--- config.mk ---
export PLATFORM = ihp-sg13g2
export DESIGN_NAME = cswap_sort_ctrl
export DESIGN_NICKNAME = d
export VERILOG_FILES = /design/src/rtl/cswap_pkg.sv /design/src/rtl/cswap_lane.sv /design/src/rtl/cswap_sort_ctrl.sv
export SDC_FILE = /design/constraint.sdc
export NUM_CORES = 1
export LEC_CHECK = 0
export ABC_CLOCK_PERIOD_IN_PS = 6700
export BUFFER_PORTS_ARGS = -buffer_cell sg13g2_buf_2
export CAP_MARGIN = 5
export CORE_MARGIN = 25
export CORE_UTILIZATION = 69
export CTS_BUF_LIST = sg13g2_buf_4
export DETAILED_ROUTE_END_ITERATION = 16
export PLACE_DENSITY_LB_ADDON = 0.15
export SLEW_MARGIN = 30
export SYNTH_ARGS = -nofsm -noshare
export SYNTH_HDL_FRONTEND = slang
export SYNTH_SLANG_ARGS = --single-unit
--- constraint.sdc ---
create_clock -name clk -period 6.7 [get_ports clk]
set_input_delay 0.67 -clock clk [delete_from_list [all_inputs] [get_ports clk]]
set_output_delay 0.67 -clock clk [all_outputs]
set_load 0.05 [all_outputs]
--- src/rtl/cswap_pkg.sv ---
// Shared definitions for the controlled-swap sort sequencer: FSM encoding,
// swap counter width and the fixed RUN-cycle count for a given bank depth.
package cswap_pkg;

  typedef enum logic [1:0] {
    IDLE = 2'd0,
    RUN  = 2'd1,
    DONE = 2'd2
  } state_t;

  localparam int SWAP_CNT_W = 16;

  // Full-length sort: N/2 even phases of N/2 pairs plus N/2 odd phases of N/2-1 pairs.
  function automatic int run_cycles(input int n);
    return (n / 2) * (n / 2) + (n / 2) * (n / 2 - 1);
  endfunction

endpackage

--- src/rtl/cswap_lane.sv ---
// W-bit Fredkin lane: ctl passes through, b/c exchange when ctl is set.
module cswap_lane #(
  parameter int W = 8
) (
  input  logic         ctl,
  input  logic [W-1:0] b,
  input  logic [W-1:0] c,
  output logic         ctl_o,
  output logic [W-1:0] b_o,
  output logic [W-1:0] c_o
);

  assign ctl_o = ctl;
  assign b_o   = (b & ~{W{ctl}}) | (c & {W{ctl}});
  assign c_o   = (c & ~{W{ctl}}) | (b & {W{ctl}});

endmodule

--- src/rtl/cswap_sort_ctrl.sv ---
// Odd-even transposition sort over an N-entry bank through one shared cswap lane.
// Optional early exit on a swap-free even/odd phase pair: define CSWAP_EARLY_EXIT_EN.
//
// state | meaning
// IDLE  | bank loadable, waiting for start
// RUN   | one adjacent pair compared/swapped per cycle
// DONE  | one-cycle done pulse, bank loadable
module cswap_sort_ctrl
  import cswap_pkg::*;
#(
  parameter int W  = 8,
  parameter int N  = 8,
  parameter int IW = $clog2(N)
) (
  input  logic                  clk,
  input  logic                  reset,
  input  logic                  start,
  input  logic                  load_en,
  input  logic [IW-1:0]         load_idx,
  input  logic [W-1:0]          load_data,
  input  logic [IW-1:0]         rd_idx,
  output logic [W-1:0]          rd_data,
  output logic                  busy,
  output logic                  done,
  output logic [SWAP_CNT_W-1:0] swap_count
);

  if ((N < 2) || (N % 2 != 0)) begin : g_bad_n
    $error("cswap_sort_ctrl: N must be even and >= 2");
  end

  localparam logic [IW-1:0] LAST_EVEN  = IW'(N / 2 - 1);
  localparam logic [IW-1:0] LAST_ODD   = IW'(N / 2 - 2);
  // N=2 has an empty odd phase, so the single even phase finishes the sort.
  localparam logic [IW-1:0] LAST_PHASE = (N == 2) ? '0 : IW'(N - 1);

  state_t                  state_q, state_d;
  logic [IW-1:0]           phase_q, phase_d;
  logic [IW-1:0]           pair_q, pair_d;
  logic [W-1:0]            bank_q [N];
  logic [W-1:0]            bank_d [N];
  logic [SWAP_CNT_W-1:0]   swap_cnt_q, swap_cnt_d;
  logic [W-1:0]            rd_data_q;

  logic [IW-1:0]           lo_idx, hi_idx, last_pair;
  logic [W-1:0]            lane_b, lane_c;
  logic                    swap;

  assign lo_idx    = (pair_q << 1) | IW'(phase_q[0]);
  assign hi_idx    = lo_idx + IW'(1);
  assign last_pair = phase_q[0] ? LAST_ODD : LAST_EVEN;

  cswap_lane #(.W(W)) u_lane (
    .ctl   (bank_q[lo_idx] > bank_q[hi_idx]),
    .b     (bank_q[lo_idx]),
    .c     (bank_q[hi_idx]),
    .ctl_o (swap),
    .b_o   (lane_b),
    .c_o   (lane_c)
  );

`ifdef CSWAP_EARLY_EXIT_EN
  logic flag_q, flag_d;

  always_comb begin
    flag_d = 1'b0;
    if (state_q == RUN) begin
      flag_d = (!phase_q[0] && (pair_q == '0)) ? swap : (flag_q | swap);
    end
  end

  always_ff @(posedge clk or posedge reset) begin
    if (reset) flag_q <= 1'b0;
    else       flag_q <= flag_d;
  end
`endif

  always_ff @(posedge clk or posedge reset) begin
    if (reset) begin
      state_q <= IDLE;
      phase_q <= '0;
      pair_q  <= '0;
    end else begin
      state_q <= state_d;
      phase_q <= phase_d;
      pair_q  <= pair_d;
    end
  end

  always_comb begin
    state_d = state_q;
    phase_d = phase_q;
    pair_d  = pair_q;
    unique case (state_q)
      IDLE: begin
        if (start) begin
          state_d = RUN;
          phase_d = '0;
          pair_d  = '0;
        end
      end
      RUN: begin
        if (pair_q == last_pair) begin
          pair_d  = '0;
          phase_d = phase_q + IW'(1);
          if (phase_q == LAST_PHASE) state_d = DONE;
`ifdef CSWAP_EARLY_EXIT_EN
          if (phase_q[0] && !(flag_q || swap)) state_d = DONE;
`endif
        end else begin
          pair_d = pair_q + IW'(1);
        end
      end
      DONE:    state_d = IDLE;
      default: state_d = IDLE;
    endcase
  end

  always_comb begin
    busy = (state_q == RUN);
    done = (state_q == DONE);
  end

  // Load lands before the first RUN read, so a same-edge load/start is sorted.
  always_comb begin
    bank_d     = bank_q;
    swap_cnt_d = swap_cnt_q;
    if ((state_q != RUN) && load_en) bank_d[load_idx] = load_data;
    if ((state_q == IDLE) && start) swap_cnt_d = '0;
    if (state_q == RUN) begin
      bank_d[lo_idx] = lane_b;
      bank_d[hi_idx] = lane_c;
      if (swap && (swap_cnt_q != '1)) swap_cnt_d = swap_cnt_q + 1'b1;
    end
  end

  always_ff @(posedge clk or posedge reset) begin
    if (reset) begin
      bank_q     <= '{default: '0};
      swap_cnt_q <= '0;
      rd_data_q  <= '0;
    end else begin
      bank_q     <= bank_d;
      swap_cnt_q <= swap_cnt_d;
      rd_data_q  <= bank_q[rd_idx];
    end
  end

  assign rd_data    = rd_data_q;
  assign swap_count = swap_cnt_q;

endmodule

--- ihp-sg13g2_excerpts/config.mk ---
# Some lines of ihp-sg13g2/config.mk
# The design's config.mk overrides what is set with ?=.
export DONT_USE_CELLS += \
sg13g2_lgcp_1 \
sg13g2_sighold \
sg13g2_slgcp_1 \
sg13g2_dfrbp_2
export MIN_ROUTING_LAYER    ?= Metal2
export MAX_ROUTING_LAYER    ?= Metal5
--- ihp-sg13g2_excerpts/tech.lef ---
# Some lines of ihp-sg13g2/lef/sg13g2_tech.lef
LAYER Metal1
  TYPE ROUTING ;
  DIRECTION HORIZONTAL ;
  PITCH 0.42 ;
  WIDTH 0.16 ;
END Metal1
LAYER Metal2
  TYPE ROUTING ;
  DIRECTION VERTICAL ;
  PITCH 0.48 ;
  WIDTH 0.20 ;
END Metal2
LAYER Metal3
  TYPE ROUTING ;
  DIRECTION HORIZONTAL ;
  PITCH 0.42 ;
  WIDTH 0.20 ;
END Metal3
LAYER Metal4
  TYPE ROUTING ;
  DIRECTION VERTICAL ;
  PITCH 0.48 ;
  WIDTH 0.20 ;
END Metal4
LAYER Metal5
  TYPE ROUTING ;
  DIRECTION HORIZONTAL ;
  PITCH 0.42 ;
  WIDTH 0.20 ;
END Metal5
# Some lines of ihp-sg13g2/lef/sg13g2_stdcell.lef
SITE CoreSite
  CLASS CORE ;
  SIZE 0.48 BY 3.78 ;
END CoreSite
--- ihp-sg13g2_excerpts/setRC.tcl ---
# Some lines of ihp-sg13g2/setRC.tcl
# Resistance in kohm and capacitance in pF, per um of wire. Final timing uses extracted values instead.
set_layer_rc -layer Metal2 -resistance 2.53519E-03 -capacitance 1.69121E-04
set_layer_rc -layer Metal3 -resistance 1.54329E-03 -capacitance 1.82832E-04
set_layer_rc -layer Metal4 -resistance 6.31424E-04 -capacitance 1.66454E-04
set_layer_rc -layer Metal5 -resistance 6.84051E-04 -capacitance 8.57431E-05
set_wire_rc -signal -resistance 2.07259E-03 -capacitance 1.73072E-04
set_wire_rc -clock -resistance 2.48603E-03 -capacitance 1.44812E-04
--- ihp-sg13g2_excerpts/cells.lib ---
/* Excerpt of the cell library that the flow read, with its values unchanged. It holds, for a
   selection of cell families, the type with the most total area after synthesis (run 1). It also
   covers part of the worst setup path after synthesis (run 1). Some of that path's arcs have their
   delay table, with only the index points near the path's slews and loads. Of an arc's conditions,
   only those that set its delay on the path are kept. Further tables are examples, with their first
   few index points only. Other cells, attributes and tables are omitted. */
/* ihp-sg13g2/lib/sg13g2_stdcell_typ_1p20V_25C.lib */
library (sg13g2_stdcell_typ_1p20V_25C) {
  delay_model : table_lookup;
  capacitive_load_unit (1,pf);
  leakage_power_unit : "1pW";
  time_unit : "1ns";
  voltage_unit : "1V";
  nom_temperature : 25;
  nom_voltage : 1.2;
  operating_conditions (sg13g2_stdcell_typ_1p20V_25C) {
    process : 1;
    temperature : 25;
    voltage : 1.2;
  }
  power_lut_template (POWER_7x7ds1) {
    variable_1 : input_transition_time;
    variable_2 : total_output_net_capacitance;
  }
  lu_table_template (TIMING_DELAY_7x7ds1) {
    variable_1 : input_net_transition;
    variable_2 : total_output_net_capacitance;
  }
  power_lut_template (passive_POWER_7x1ds1) {
    variable_1 : input_transition_time;
  }
  cell (sg13g2_a21oi_1) {
    area : 9.072;
    cell_leakage_power : 114.477;
    pin (Y) {
      direction : "output";
      function : "!((A1*A2)+B1)";
    }
    pin (A1) {
      direction : "input";
      capacitance : 0.00301392;
    }
    pin (A2) {
      direction : "input";
      capacitance : 0.00304949;
    }
    pin (B1) {
      direction : "input";
      capacitance : 0.00287829;
    }
  }
  cell (sg13g2_a221oi_1) {
    area : 14.5152;
    pin (Y) {
      direction : "output";
      function : "!((A1*A2)+(B1*B2)+C1)";
      timing () {
        related_pin : "A1";
        timing_sense : negative_unate;
        timing_type : combinational;
        when : "(A2 * B1 * !B2 * !C1)";
        cell_rise (TIMING_DELAY_7x7ds1) {
          index_1 ("0.0186, 0.0966");
          index_2 ("0.001, 0.0234");
          values ( \
            "0.10679, 0.30735", \
            "0.135137, 0.3378" \
          );
        }
      }
    }
    pin (A1) {
      direction : "input";
      capacitance : 0.00296655;
    }
    pin (A2) {
      direction : "input";
      capacitance : 0.00300247;
    }
    pin (B1) {
      direction : "input";
      capacitance : 0.00292453;
    }
    pin (B2) {
      direction : "input";
      capacitance : 0.00302059;
    }
    pin (C1) {
      direction : "input";
      capacitance : 0.0028559;
    }
  }
  cell (sg13g2_and2_1) {
    area : 9.072;
    pin (X) {
      direction : "output";
      function : "(A*B)";
      timing () {
        related_pin : "B";
        timing_sense : positive_unate;
        timing_type : combinational;
        cell_rise (TIMING_DELAY_7x7ds1) {
          index_1 ("0.0186, 0.0966");
          index_2 ("0.001, 0.0234, 0.039");
          values ( \
            "0.0708644, 0.139707, 0.183297", \
            "0.101782, 0.171414, 0.21506" \
          );
        }
      }
    }
    pin (A) {
      direction : "input";
      capacitance : 0.00254256;
    }
    pin (B) {
      direction : "input";
      capacitance : 0.00253612;
    }
  }
  cell (sg13g2_buf_8) {
    area : 23.5872;
    pin (X) {
      direction : "output";
      function : "A";
      timing () {
        related_pin : "A";
        timing_sense : positive_unate;
        timing_type : combinational;
        cell_rise (TIMING_DELAY_7x7ds1) {
          index_1 ("0.0186, 0.0966");
          index_2 ("0.001, 0.1872");
          values ( \
            "0.0558704, 0.128711", \
            "0.0936785, 0.167695" \
          );
        }
      }
    }
    pin (A) {
      direction : "input";
      capacitance : 0.00856578;
    }
  }
  cell (sg13g2_dfrbpq_1) {
    area : 48.9888;
    cell_leakage_power : 510.516;
    pin (Q) {
      direction : "output";
      function : "IQ";
      timing () {
        related_pin : "CLK";
        timing_sense : non_unate;
        timing_type : rising_edge;
        cell_rise (TIMING_DELAY_7x7ds1) {
          index_1 ("0.0186, 0.0966");
          index_2 ("0.001, 0.0234");
          values ( \
            "0.156312, 0.221556", \
            "0.193883, 0.259702" \
          );
        }
      }
    }
    pin (CLK) {
      direction : "input";
      capacitance : 0.00276968;
      internal_power () {
        rise_power (passive_POWER_7x1ds1) {
          index_1 ("0.0186, 0.0966, 0.174");
          values ( \
            "0.0110468, 0.0106605, 0.0106869" \
          );
        }
      }
    }
    pin (D) {
      direction : "input";
      capacitance : 0.00141962;
    }
    pin (RESET_B) {
      direction : "input";
      capacitance : 0.00508666;
    }
    ff (IQ,IQN) {
      clear : "RESET_B'";
      clocked_on : "CLK";
      next_state : "D";
    }
  }
  cell (sg13g2_mux2_1) {
    area : 18.144;
    cell_leakage_power : 246.339;
    pin (X) {
      direction : "output";
      function : "(!S*A0)+(S*A1)";
      internal_power () {
        related_pin : "S";
        rise_power (POWER_7x7ds1) {
          index_1 ("0.0186, 0.0966, 0.174");
          index_2 ("0.001, 0.0234");
          values ( \
            "0.00907677, 0.00945737", \
            "0.00898543, 0.00934673", \
            "0.00895423, 0.00924473" \
          );
        }
      }
    }
    pin (A0) {
      direction : "input";
      capacitance : 0.00278055;
    }
    pin (A1) {
      direction : "input";
      capacitance : 0.00288461;
    }
    pin (S) {
      direction : "input";
      capacitance : 0.00505031;
    }
  }
  cell (sg13g2_nand2_1) {
    area : 7.2576;
    cell_leakage_power : 81.2456;
    pin (Y) {
      direction : "output";
      function : "!(A*B)";
    }
    pin (A) {
      direction : "input";
      capacitance : 0.00288593;
    }
    pin (B) {
      direction : "input";
      capacitance : 0.00297812;
    }
  }
  cell (sg13g2_o21ai_1) {
    area : 9.072;
    cell_leakage_power : 126.64;
    pin (Y) {
      direction : "output";
      function : "!((A1+A2)*B1)";
      timing () {
        related_pin : "A2";
        timing_sense : negative_unate;
        timing_type : combinational;
        cell_rise (TIMING_DELAY_7x7ds1) {
          index_1 ("0.0186, 0.0966");
          index_2 ("0.001, 0.0234");
          values ( \
            "0.0584838, 0.216364", \
            "0.0878974, 0.251992" \
          );
        }
      }
    }
    pin (A1) {
      direction : "input";
      capacitance : 0.00337155;
    }
    pin (A2) {
      direction : "input";
      capacitance : 0.0033406;
    }
    pin (B1) {
      direction : "input";
      capacitance : 0.00320963;
    }
  }
  cell (sg13g2_or3_1) {
    area : 12.7008;
    pin (X) {
      direction : "output";
      function : "(A+B+C)";
      timing () {
        related_pin : "B";
        timing_sense : positive_unate;
        timing_type : combinational;
        cell_rise (TIMING_DELAY_7x7ds1) {
          index_1 ("0.0186, 0.0966, 0.174");
          index_2 ("0.001, 0.0234");
          values ( \
            "0.0619402, 0.128653", \
            "0.100845, 0.168181", \
            "0.126526, 0.195142" \
          );
        }
      }
    }
    pin (A) {
      direction : "input";
      capacitance : 0.00259423;
    }
    pin (B) {
      direction : "input";
      capacitance : 0.00252763;
    }
    pin (C) {
      direction : "input";
      capacitance : 0.00240308;
    }
  }
  cell (sg13g2_xnor2_1) {
    area : 14.5152;
    pin (Y) {
      direction : "output";
      function : "!(A^B)";
      timing () {
        related_pin : "B";
        timing_sense : non_unate;
        timing_type : combinational;
        cell_rise (TIMING_DELAY_7x7ds1) {
          index_1 ("0.0186, 0.0966");
          index_2 ("0.0234, 0.039");
          values ( \
            "0.18021, 0.270233", \
            "0.216223, 0.306536" \
          );
        }
      }
    }
    pin (A) {
      direction : "input";
      capacitance : 0.00562179;
    }
    pin (B) {
      direction : "input";
      capacitance : 0.00508831;
    }
  }
}
=== Cells and area after synthesis (run 1), for the excerpt's cell types ===
{| class="wikitable"
|+ Instances and area
! cell !! count !! area of all instances (um^2)
|-
| dfrbpq_1 || 96 || 4,702.9
|-
| mux2_1 || 108 || 1,959.6
|-
| o21ai_1 || 61 || 553.4
|-
| nand2_1 || 74 || 537.1
|-
| a21oi_1 || 53 || 480.8
|-
| a221oi_1 || 27 || 391.9
|-
| buf_8 || 16 || 377.4
|-
| and2_1 || 41 || 372.0
|-
| or3_1 || 8 || 101.6
|-
| xnor2_1 || 7 || 101.6
|-
| types not in the excerpt (28) || 432 || 5,208.6
|-
| all cells || 923 || 14,786.8
|}

=== Cell delays on the worst setup path before layout (run 1) ===
Ideal clock, no wire load.

* Path type: flip-flop to flip-flop
* Clock arrival at the launching flip-flop: 0.0000 ns

{| class="wikitable"
|+ Arcs
! cell !! arc !! transitions !! slew at the input (ns) !! fanout !! load (pF) !! cell delay (ns) !! arrival at the output (ns)
|-
| dfrbpq_1 || CLK->Q || rise->rise || 0.0000 || 1 || 0.0173 || 0.1948 || 0.1948
|-
| buf_16 || A->X || rise->rise || 0.0798 || 9 || 0.0540 || 0.0962 || 0.2910
|-
| and2_1 || B->X || rise->rise || 0.0300 || 1 || 0.0087 || 0.0991 || 0.3901
|-
| buf_8 || A->X || rise->rise || 0.0494 || 5 || 0.0173 || 0.0772 || 0.4673
|-
| xnor2_1 || B->Y || rise->rise || 0.0236 || 4 || 0.0298 || 0.2198 || 0.6871
|-
| mux2_1 || S->X || rise->fall || 0.2716 || 1 || 0.0084 || 0.2343 || 0.9214
|-
| buf_8 || A->X || fall->fall || 0.0505 || 9 || 0.0260 || 0.0871 || 1.0085
|-
| a221oi_1 || A1->Y || fall->rise || 0.0263 || 2 || 0.0056 || 0.1506 || 1.1591
|-
| or3_1 || B->X || rise->rise || 0.1396 || 3 || 0.0090 || 0.1393 || 1.2984
|-
| buf_4 || A->X || rise->rise || 0.0502 || 10 || 0.0354 || 0.1160 || 1.4145
|-
| mux2_1 || S->X || rise->fall || 0.0528 || 1 || 0.0056 || 0.1669 || 1.5814
|-
| nor4_2 || C->Y || fall->rise || 0.0435 || 1 || 0.0039 || 0.1163 || 1.6977
|-
| buf_4 || A->X || rise->rise || 0.1025 || 8 || 0.0408 || 0.1479 || 1.8456
|-
| mux2_2 || S->X || rise->fall || 0.0593 || 3 || 0.0092 || 0.1915 || 2.0371
|-
| o21ai_1 || A2->Y || fall->rise || 0.0505 || 1 || 0.0014 || 0.0734 || 2.1105
|}

* Data arrival time: 2.1105 ns
* Required time: 6.5718 ns
* Setup slack: 4.4612 ns

==> impl_results.md, run 1 <==
- Die X: around 200 µm
- Busiest grt layer: Metal2
- Crit. End Element: flip-flop
- Kind of critical path: flip-flop to flip-flop
- Initial antenna violation count: 0
- Placed cells: ~960
- Fill count: just over 1,000
- Critical Path RT: slightly below 7 ns
- Vias per std cell: roughly 8
- Synth top area share: 0.318
- Period utilization: 0.544
- Failing checks: fanout limit
- WL per Instance: approximately 37 µm
- Crit path max fanout: 8
- Synth Instances: 923
- Delay-heaviest family, CP: buffers and inverters
- WP buf/inv: 8
- Crit path cell chain: buf_1 -> buf_1 -> buf_1 -> buf_1 -> mux4_1 -> and2_1 -> a21oi_1 -> buf_1 -> inv_1 -> a22oi_1 -> a221oi_1 -> buf_1 -> buf_1 -> o21ai_1 -> a21o_1 -> nand4_1
- IO Port Bufs: 43
- Clk slew on worst S/H paths: about 0.060 ns
- Metal2 Resource Use GR: 0.297
- Most repeated library cell on the critical path: buf_1
- RSZ-0062 raised after global routing: false
- # IOs: 44
- DP HPWL: ~28,000 µm
- Max-slew violations: 0
- Ys flop type: dfrbpq_1
- Clock latency on the worst-skew pair: ~0.32 ns
- Fin. Hold Viols: 0
- Yosys reg bits: 96
- Initial DRT Pass Iterations: 5
- Root Driver: buf_4
- Largest net degree at the start of global routing: 17
- Reg2reg setup slack: approximately 3.1 ns
- Die Ht: roughly 200 µm
- Syn_nets: between 900 and 1,000
- Yosys top cell by area: dfrbpq_1
- Metal3 wire len: 16,100 µm
- Via count: 7,854
- Synth cell types: 38
- Syn avg cell area: about 16 µm²
- Metal4 Usage GRT: 0.0110
- Dpl ws: approximately 3.2 ns
- Largest stage delay on the critical path: a little under 0.4 ns
- Clock skew: around 0.011 ns
- CP max-delay cell: o21ai_1
- Area grow syn2layout: 0.552%
- Post-synth top cells: mux2_1 (108), dfrbpq_1 (96), nand2_1 (74), nor2_1 (64), o21ai_1 (61)
- Grt total ovfl: 0
- Max capacitance violation total: 0
- Warnings from Yosys: 1
- Metal2 WL: approximately 16,000 µm
- Core area: approximately 21,000 µm²
- CTS tree: done
- Nets: roughly 1,000
- Vias in the first global route: roughly 7,500
- Mapped Area: roughly 15,000 µm²
- # Post-CTS Setup Buffers: 0
- R2R Path End: bank_q[62]
- # DRC: 0
- Hold Crit Depth: 2
- Die Area: 38,600 µm²
- CTS sink count: 96
- Tot GR Track Use: 0.123
- Status: complete, but fails checks
- First-pass GRT wire length: between 50,000 and 60,000 µm
- Initial drt markers: just under 900
- Inserted tap cell count: 0
- Metal3 usage: 0.196
- H-tree depth: 4
- Final worst slack: between 3 and 4 ns
- Layout Utilization: 0.709
- # diodes: 0
- TritonCTS buffer count: 17
- Pins over their fanout limit: 1
- Post-cts resize count: 0
- CP startpoint kind: flip-flop
- Sequential share of the synthesized area: 0.318
- Reg-to-Reg Start: pair_q[0]
- Metal4 routed WL: approximately 3600 µm
- Starting Density: 0.706
- Setup Viol. Count Final: 0
- Final setup TNS: 0 ns
- Hold Path Class: flip-flop to flip-flop
- Fraction of layout instances using a drive strength above 1: 0.0706
- Worst R2R Path Depth: 16
- Top-count cell post-synth: mux2_1
- Relative slew slack: 0.652
- CTS max path bufs: 2
- Fmax: around 270 MHz
- Worst path arrival time: about 3.8 ns
- Fin crit period: around 3.6 ns
- Hold worst-path end: state_q[1]
- Final ANT Viol Nets: 0
- FP Rows: 38
- Routed Wire Length: 35,900 µm
- Final std cells w/o fill: slightly below 1,000
- Min-delay src: phase_q[1]
- Slew @ Worst Pin: between 0.8 and 0.9 ns
- Top post-synthesis cells by area: dfrbpq_1 (32%), mux2_1 (13%), mux4_1 (8.8%)
- CTS Hold Buffers Added: 0
- GP Congestion: a little over 0.6
[sequential cells by signal, summed over array words and instances (netlist names)]
name	cells
bank_q	64
pair_q	3
phase_q	3
rd_data	8
state_q	2
swap_count	16
[layout by cell type (no fill, tap or decap), types with 2 or more instances in the layout]
cell type,n
or3_1,8
o21ai_1,61
nand2_1,74
buf_1,89
nand4_1,14
nor3_1,42
nor2_1,64
a21oi_1,53
dfrbpq_1,96
buf_2,43
xor2_1,3
xnor2_1,7
inv_1,25
a22oi_1,14
a21o_1,17
nor2b_1,29
and3_1,3
or2_1,4
nand3b_1,13
a221oi_1,27
and4_1,7
nand2b_2,2
mux2_1,108
nand3_1,35
nor4_2,2
mux4_1,34
buf_4,17
nor4_1,6
or4_1,19
and2_1,41
nand2b_1,16
[cell families after synthesis]
group / share of synthesized area
AO/OA/AOI/OAI: 0.122
XOR/XNOR: 0.00982
buffers and inverters: 0.0909
flip-flops: 0.318
multiplexers: 0.221
AND/OR/NAND/NOR: 0.237
[layer usage]
layer | vias up | share of wire
Metal1 | 3569 | -
Metal2 | 3685 | 0.44
Metal3 | 577 | 0.45
Metal4 | 23 | 0.10
Metal5 | - | 0.0069
[area by class of cell]
| type | instances | area (µm²) | area share |
|---|---|---|---|
| sequential | 96 | 4700 | 0.316 |
| clock buffer | 17 | 247 | 0.0166 |
| timing repair buffer | 132 | 1040 | 0.0697 |
| multi-input combinational | 707 | 8740 | 0.588 |
| inverter | 26 | 143 | 0.00964 |
[stage by stage]
step | hold slack [ns] | instance area (µm²)
2_1_floorplan | 0.296 | 14800
3_3_place_gp | 0.300 | 14600
3_5_place_dp | 0.314 | 14600
4_1_cts | 0.327 | 14900
5_1_grt | 0.347 | 14900
6_report | 0.325 | 14900
[how the worst max path moves through the flow]
stage	slack (ns)	startpoint	endpoint	depth (start not counted)
2_1_floorplan	4.17	reset	bank_q[0]	1
5_1_grt	2.88	pair_q[0]	bank_q[62]	16
6_report	3.06	pair_q[0]	bank_q[62]	16
3_3_place_gp	3.38	pair_q[1]	bank_q[33]	12
4_1_cts	3.16	pair_q[0]	bank_q[62]	16
3_5_place_dp	3.19	pair_q[0]	bank_q[62]	16
[worst min-delay path, delay by kind of cell, from the launching register on]
kind,cells,cell delay (ns)
flops,1,0.20
simple gates,2,0.09
Power of run 1 is not shown: default switching activity piles up to over one toggle a cycle in this logic, so the estimate is an artifact.
==> inputs of run 2 (changes only) <==
- ABC_AREA: not set -> 1
- ABC_CLOCK_PERIOD_IN_PS: 6700 -> 3820
- CORE_UTILIZATION: 69 -> 64
- clock period: 6.7 -> 3.82 ns (I/O delays scaled with it)
==> impl_results.md, run 2 <==
- Kind of critical path: flip-flop to flip-flop
- Initial DRT Pass Iterations: 5
- Fraction of layout instances using a drive strength above 1: 0.0805
- Largest net degree at the start of global routing: 17
- Syn_nets: between 1,000 and 1,500
- Initial drt markers: 861
- Relative slew slack: 0.715
- Most repeated library cell on the critical path: nand2_1
- Grt total ovfl: 0
- Hold Path Class: input port to flip-flop
- Ys flop type: dfrbpq_1
- Fmax: approximately 330 MHz
- Setup Viol. Count Final: 0
- Failing checks: fanout limit
- Max-slew violations: 0
- # IOs: 44
- Nets: ~1,500
- Top post-synthesis cells by area: dfrbpq_1 (31%), nand2_1 (17%), nand3_1 (10%)
- CTS tree: done
- Slew @ Worst Pin: just over 0.7 ns
- Post-cts resize count: 0
- R2R Path End: bank_q[33]
- Syn avg cell area: about 11 µm²
- Vias in the first global route: 8,919
- Yosys reg bits: 96
- Root Driver: buf_4
- Synth Instances: around 1,300
- Clk slew on worst S/H paths: roughly 0.05 ns
- CP startpoint kind: flip-flop
- Warnings from Yosys: 1
- CTS Hold Buffers Added: 0
- TritonCTS buffer count: 17
- Worst path arrival time: roughly 3.3 ns
- Clock latency on the worst-skew pair: roughly 0.32 ns
- First-pass GRT wire length: a little over 60,000 µm
- Most frequent cells in the layout: nand2_1 (353), nand3_1 (166), nor2_1 (133), o21ai_1 (128), buf_1 (119)
- Die X: 204 µm
- Core area: 23,200 µm²
- Busiest grt layer: Metal2
- Synth cell types: 27
- # Post-CTS Setup Buffers: 0
- Worst R2R Path Depth: 28
- Final ANT Viol Nets: 0
- Largest stage delay on the critical path: ~0.28 ns
- Period utilization: 0.801
- Synth top area share: 0.311
- RSZ-0062 raised after global routing: false
- Fin. Hold Viols: 0
- Critical Path RT: 4.02 ns
- Inserted tap cell count: 0
- Reg-to-Reg Start: phase_q[0]
- Metal2 Resource Use GR: 0.303
- Post-synth top cells: nand2_1 (353), nand3_1 (166), nor2_1 (133), o21ai_1 (128), inv_1 (102)
- Die Area: a little over 40,000 µm²
- Metal3 usage: 0.207
- CTS sink count: between 90 and 100
- WL per Instance: 27.9 µm
- Die Ht: between 200 and 250 µm
- Tot GR Track Use: 0.128
- Reg with most FFs: bank_q
- Metal4 Usage GRT: 0.0113
- Max capacitance violation total: 0
- FP Rows: 40
- Crit. End Element: flip-flop
- Sequential share of the synthesized area: 0.311
- Status: complete, but fails checks
- # diodes: 0
- Hold Crit Depth: 2
- Clock skew: about 0.019 ns
- Crit path max fanout: 8
- Starting Density: 0.653
- CP max-delay cell: dfrbpq_1
- Most common cell after layout, fill and taps aside: nand2_1
- Via count: between 9,000 and 10,000
- Mapped Area: approximately 15,000 µm²
- CTS max path bufs: 2
- Initial antenna violation count: 0
- Max FFs per register: 64
- Vias per std cell: 6.78
- Fin crit period: roughly 3.1 ns
- Routed Wire Length: ~40,000 µm
- Reg2reg setup slack: roughly 0.76 ns
- IO Port Bufs: 43
- Area grow syn2layout: 4.38%
- DP HPWL: around 32,000 µm
- Pins over their fanout limit: 1
- Hold worst-path end: rd_data[5]
- H-tree depth: 4
- GP Congestion: between 0.5 and 0.6
- Min-delay src: rd_idx[1]
- Yosys top cell by area: dfrbpq_1
- Top-count cell post-synth: nand2_1
- # DRC: 0
- Final setup TNS: 0 ns
[run 2: through the flow]
step           cells  hold WS, ns  area, µm²  setup WS [ns]  utilization
3_3_place_gp    1424        0.285      15500          0.968        0.671
6_report        1441        0.216      15800          0.762        0.682
3_5_place_dp    1424        0.289      15500          0.887        0.671
4_1_cts         1441        0.200      15800          0.860        0.682
2_1_floorplan   1349        0.264      15100           1.58            -
5_1_grt         1441        0.181      15800          0.475        0.682
[run 2: worst max-delay path by stage]
stage	depth (start not counted)	slack [ns]	from	endpoint
2_1_floorplan	1	1.58	reset	bank_q[0]
3_3_place_gp	27	0.97	phase_q[0]	bank_q[16]
3_5_place_dp	27	0.89	phase_q[0]	bank_q[33]
4_1_cts	27	0.86	phase_q[0]	bank_q[33]
5_1_grt	27	0.48	phase_q[0]	bank_q[1]
6_report	28	0.76	phase_q[0]	bank_q[33]
[run 2: final cells by class]
type,instances,area [µm²]
clock buffers,17,247
fillers,1293,7360
inverters,111,628
multi-input cells,1053,8940
flip-flops and latches,96,4700
repair buffers,164,1270
[run 2: cell families after synthesis]
kind of cell,after synthesis,share of synthesized area
compound gates,271,0.170
xor+xnor,12,0.0115
buf+inv,200,0.0981
flops,96,0.311
simple gates,770,0.410
[run 2: per-layer routing]
| layer | vias to the layer above | wire, µm |
|---|---|---|
| Metal1 | 4662 | - |
| Metal2 | 4400 | 17000 |
| Metal3 | 668 | 18100 |
| Metal4 | 35 | 4750 |
| Metal5 | - | 305 |
[run 2: critical path: cells and delay by family (launching register included)]
kind	cells	cell delay [ns]
AND/OR/NAND/NOR	21	1.64
buffers and inverters	7	1.03
flip-flops	1	0.28
Power of run 2 is left out for the same reason.
==> inputs of run 3 (changes only) <==
- ABC_AREA: 1 -> 0
- ABC_CLOCK_PERIOD_IN_PS: 3820 -> 2600
- CORE_UTILIZATION: 64 -> 58
- clock period: 3.82 -> 2.6 ns (I/O delays scaled with it)
==> impl_results.md, run 3 (synthesized netlist as in run 1, its figures left out) <==
- Area grow syn2layout: 4.00%
- CTS Hold Buffers Added: 0
- Slew @ Worst Pin: about 1 ns
- Die Ht: around 210 µm
- CTS tree: done
- Metal2 WL: approximately 17,000 µm
- Fraction of layout instances using a drive strength above 1: 0.103
- Core area: 24,600 µm²
- Starting Density: 0.601
- Fin area: roughly 15,000 µm²
- Vias in the first global route: ~7,600
- Hold Path Class: input port to flip-flop
- Clock skew: ~0.015 ns
- Crit path cell chain: buf_8 -> buf_2 -> mux2_1 -> a22oi_1 -> nand2b_2 -> a221oi_1 -> or3_2 -> mux2_1 -> nor4_2 -> buf_4 -> mux2_1 -> o21ai_1
- Hold worst-path end: state_q[0]
- # diodes: 0
- Nets: roughly 1,000
- IO Port Bufs: 43
- Crit. End Element: flip-flop
- Pins over their fanout limit: 1
- Fin. Hold Viols: 0
- DP HPWL: 29,800 µm
- Most repeated library cell on the critical path: mux2_1
- Worst R2R Path Depth: 12
- Max-slew violations: 0
- Initial DRT Pass Iterations: 5
- Clk slew on worst S/H paths: 0.05 ns
- Final std cells w/o fill: roughly 1,000
- Vias per std cell: slightly below 8
- Largest stage delay on the critical path: ~0.26 ns
- H-tree depth: 4
- Placed Instance Area: roughly 15,000 µm²
- WP buf/inv: 3
- FP Rows: a little over 40
- Relative slew slack: 0.605
- Min-delay src: start
- TritonCTS buffer count: 17
- Status: complete, but fails checks
- # IOs: 44
- Setup Viol. Count Final: 0
- # DRC: 0
- Final ANT Viol Nets: 0
- Delay-heaviest family, CP: multiplexers
- Worst path arrival time: around 2.7 ns
- GP Congestion: roughly 0.52
- Fin crit period: ~2.5 ns
- Metal4 routed WL: between 2000 and 3000 µm
- CTS max path bufs: 2
- CTS sink count: 96
- Reg2reg setup slack: ~0.11 ns
- Root Driver: buf_4
- Hold Crit Depth: 3
- Die Area: 44,000 µm²
- Crit path max fanout: 8
- Most frequent cells in the layout: buf_1 (109), mux2_1 (108), dfrbpq_1 (94), nand2_1 (74), buf_2 (64)
- Initial antenna violation count: 0
- Critical Path RT: 2.77 ns
- CP max-delay cell: a221oi_1
- Die X: ~210 µm
- WL per Instance: roughly 36 µm
- Failing checks: fanout limit
- CP startpoint kind: flip-flop
- Via count: 7,908
- Placed cells: ~1,000
- Inserted tap cell count: 0
- Max capacitance violation total: 0
- Kind of critical path: flip-flop to flip-flop
- Reg-to-Reg Start: pair_q[1]
- Max FFs per register: 64
- Largest net degree at the start of global routing: 17
- Clock latency on the worst-skew pair: just over 0.3 ns
- Metal3 wire len: 17,200 µm
- Grt total ovfl: 0
- Initial drt markers: approximately 680
- Routed Wire Length: around 37,000 µm
- R2R Path End: bank_q[37]
- Most common cell after layout, fill and taps aside: buf_1
- First-pass GRT wire length: 56,400 µm
- Reg with most FFs: bank_q
- Period utilization: 0.959
- Fmax: 401 MHz
- Tot GR Track Use: 0.111
==> run 3: worst max-delay path by stage <==
| stage | start | endpoint | depth (start not counted) |
|---|---|---|---|
| final | pair_q[1] | bank_q[37] | 12 |
| after global routing | pair_q[0] | bank_q[41] | 13 |
| after CTS | pair_q[0] | bank_q[38] | 12 |
| after detailed placement | pair_q[0] | bank_q[45] | 13 |
| after global placement | pair_q[0] | bank_q[42] | 13 |
| after floorplan | pair_q[0] | bank_q[35] | 14 |
==> run 3: repair_timing <==
action                     4_1_cts  5_1_grt
setup endpoints to repair       14       64
pin swaps                        2        3
gates resized for setup          3       13
setup buffers                    4        6
hold endpoints to repair         0        0
cloned                           0        0
==> run 3: layer usage <==
metal | share of wire | vias to the layer above | GRT usage
Metal1 | - | 3661 | -
Metal2 | 0.46 | 3801 | 0.262
Metal3 | 0.46 | 439 | 0.182
Metal4 | 0.076 | 7 | 0.00912
Metal5 | 0.0019 | - | 0
==> run 3: worst reg2reg max path, stage by stage, from the launching register on <==
cell      delay [ns]
dfrbpq_2        0.25
buf_8           0.11
buf_2           0.16
mux2_1          0.22
a22oi_1         0.15
nand2b_2        0.17
a221oi_1        0.26
or3_2           0.20
mux2_1          0.18
nor4_2          0.15
buf_4           0.19
mux2_1          0.23
o21ai_1         0.11
==> run 3: stage by stage <==
step / worst slack [ns] / utilization / TNS [ns] / hold slack (ns)
floorplan: 0.361 / - / 0 / 0.296
global placement: 0.0663 / 0.609 / 0 / 0.300
detailed placement: -0.0785 / 0.609 / -0.588 / 0.328
CTS: -0.000998 / 0.621 / -0.000998 / 0.218
global route: -0.0473 / 0.625 / -0.141 / 0.212
finish: 0.106 / 0.625 / 0 / 0.245
==> run 3: layout make-up <==
class | count | area [µm²]
sequential | 96 | 4710
clock buffer | 17 | 247
multi-input combinational | 707 | 8770
inverter | 26 | 143
timing repair buffer | 180 | 1510
fill | 1281 | 9240
Power of run 3 is left out for the same reason.
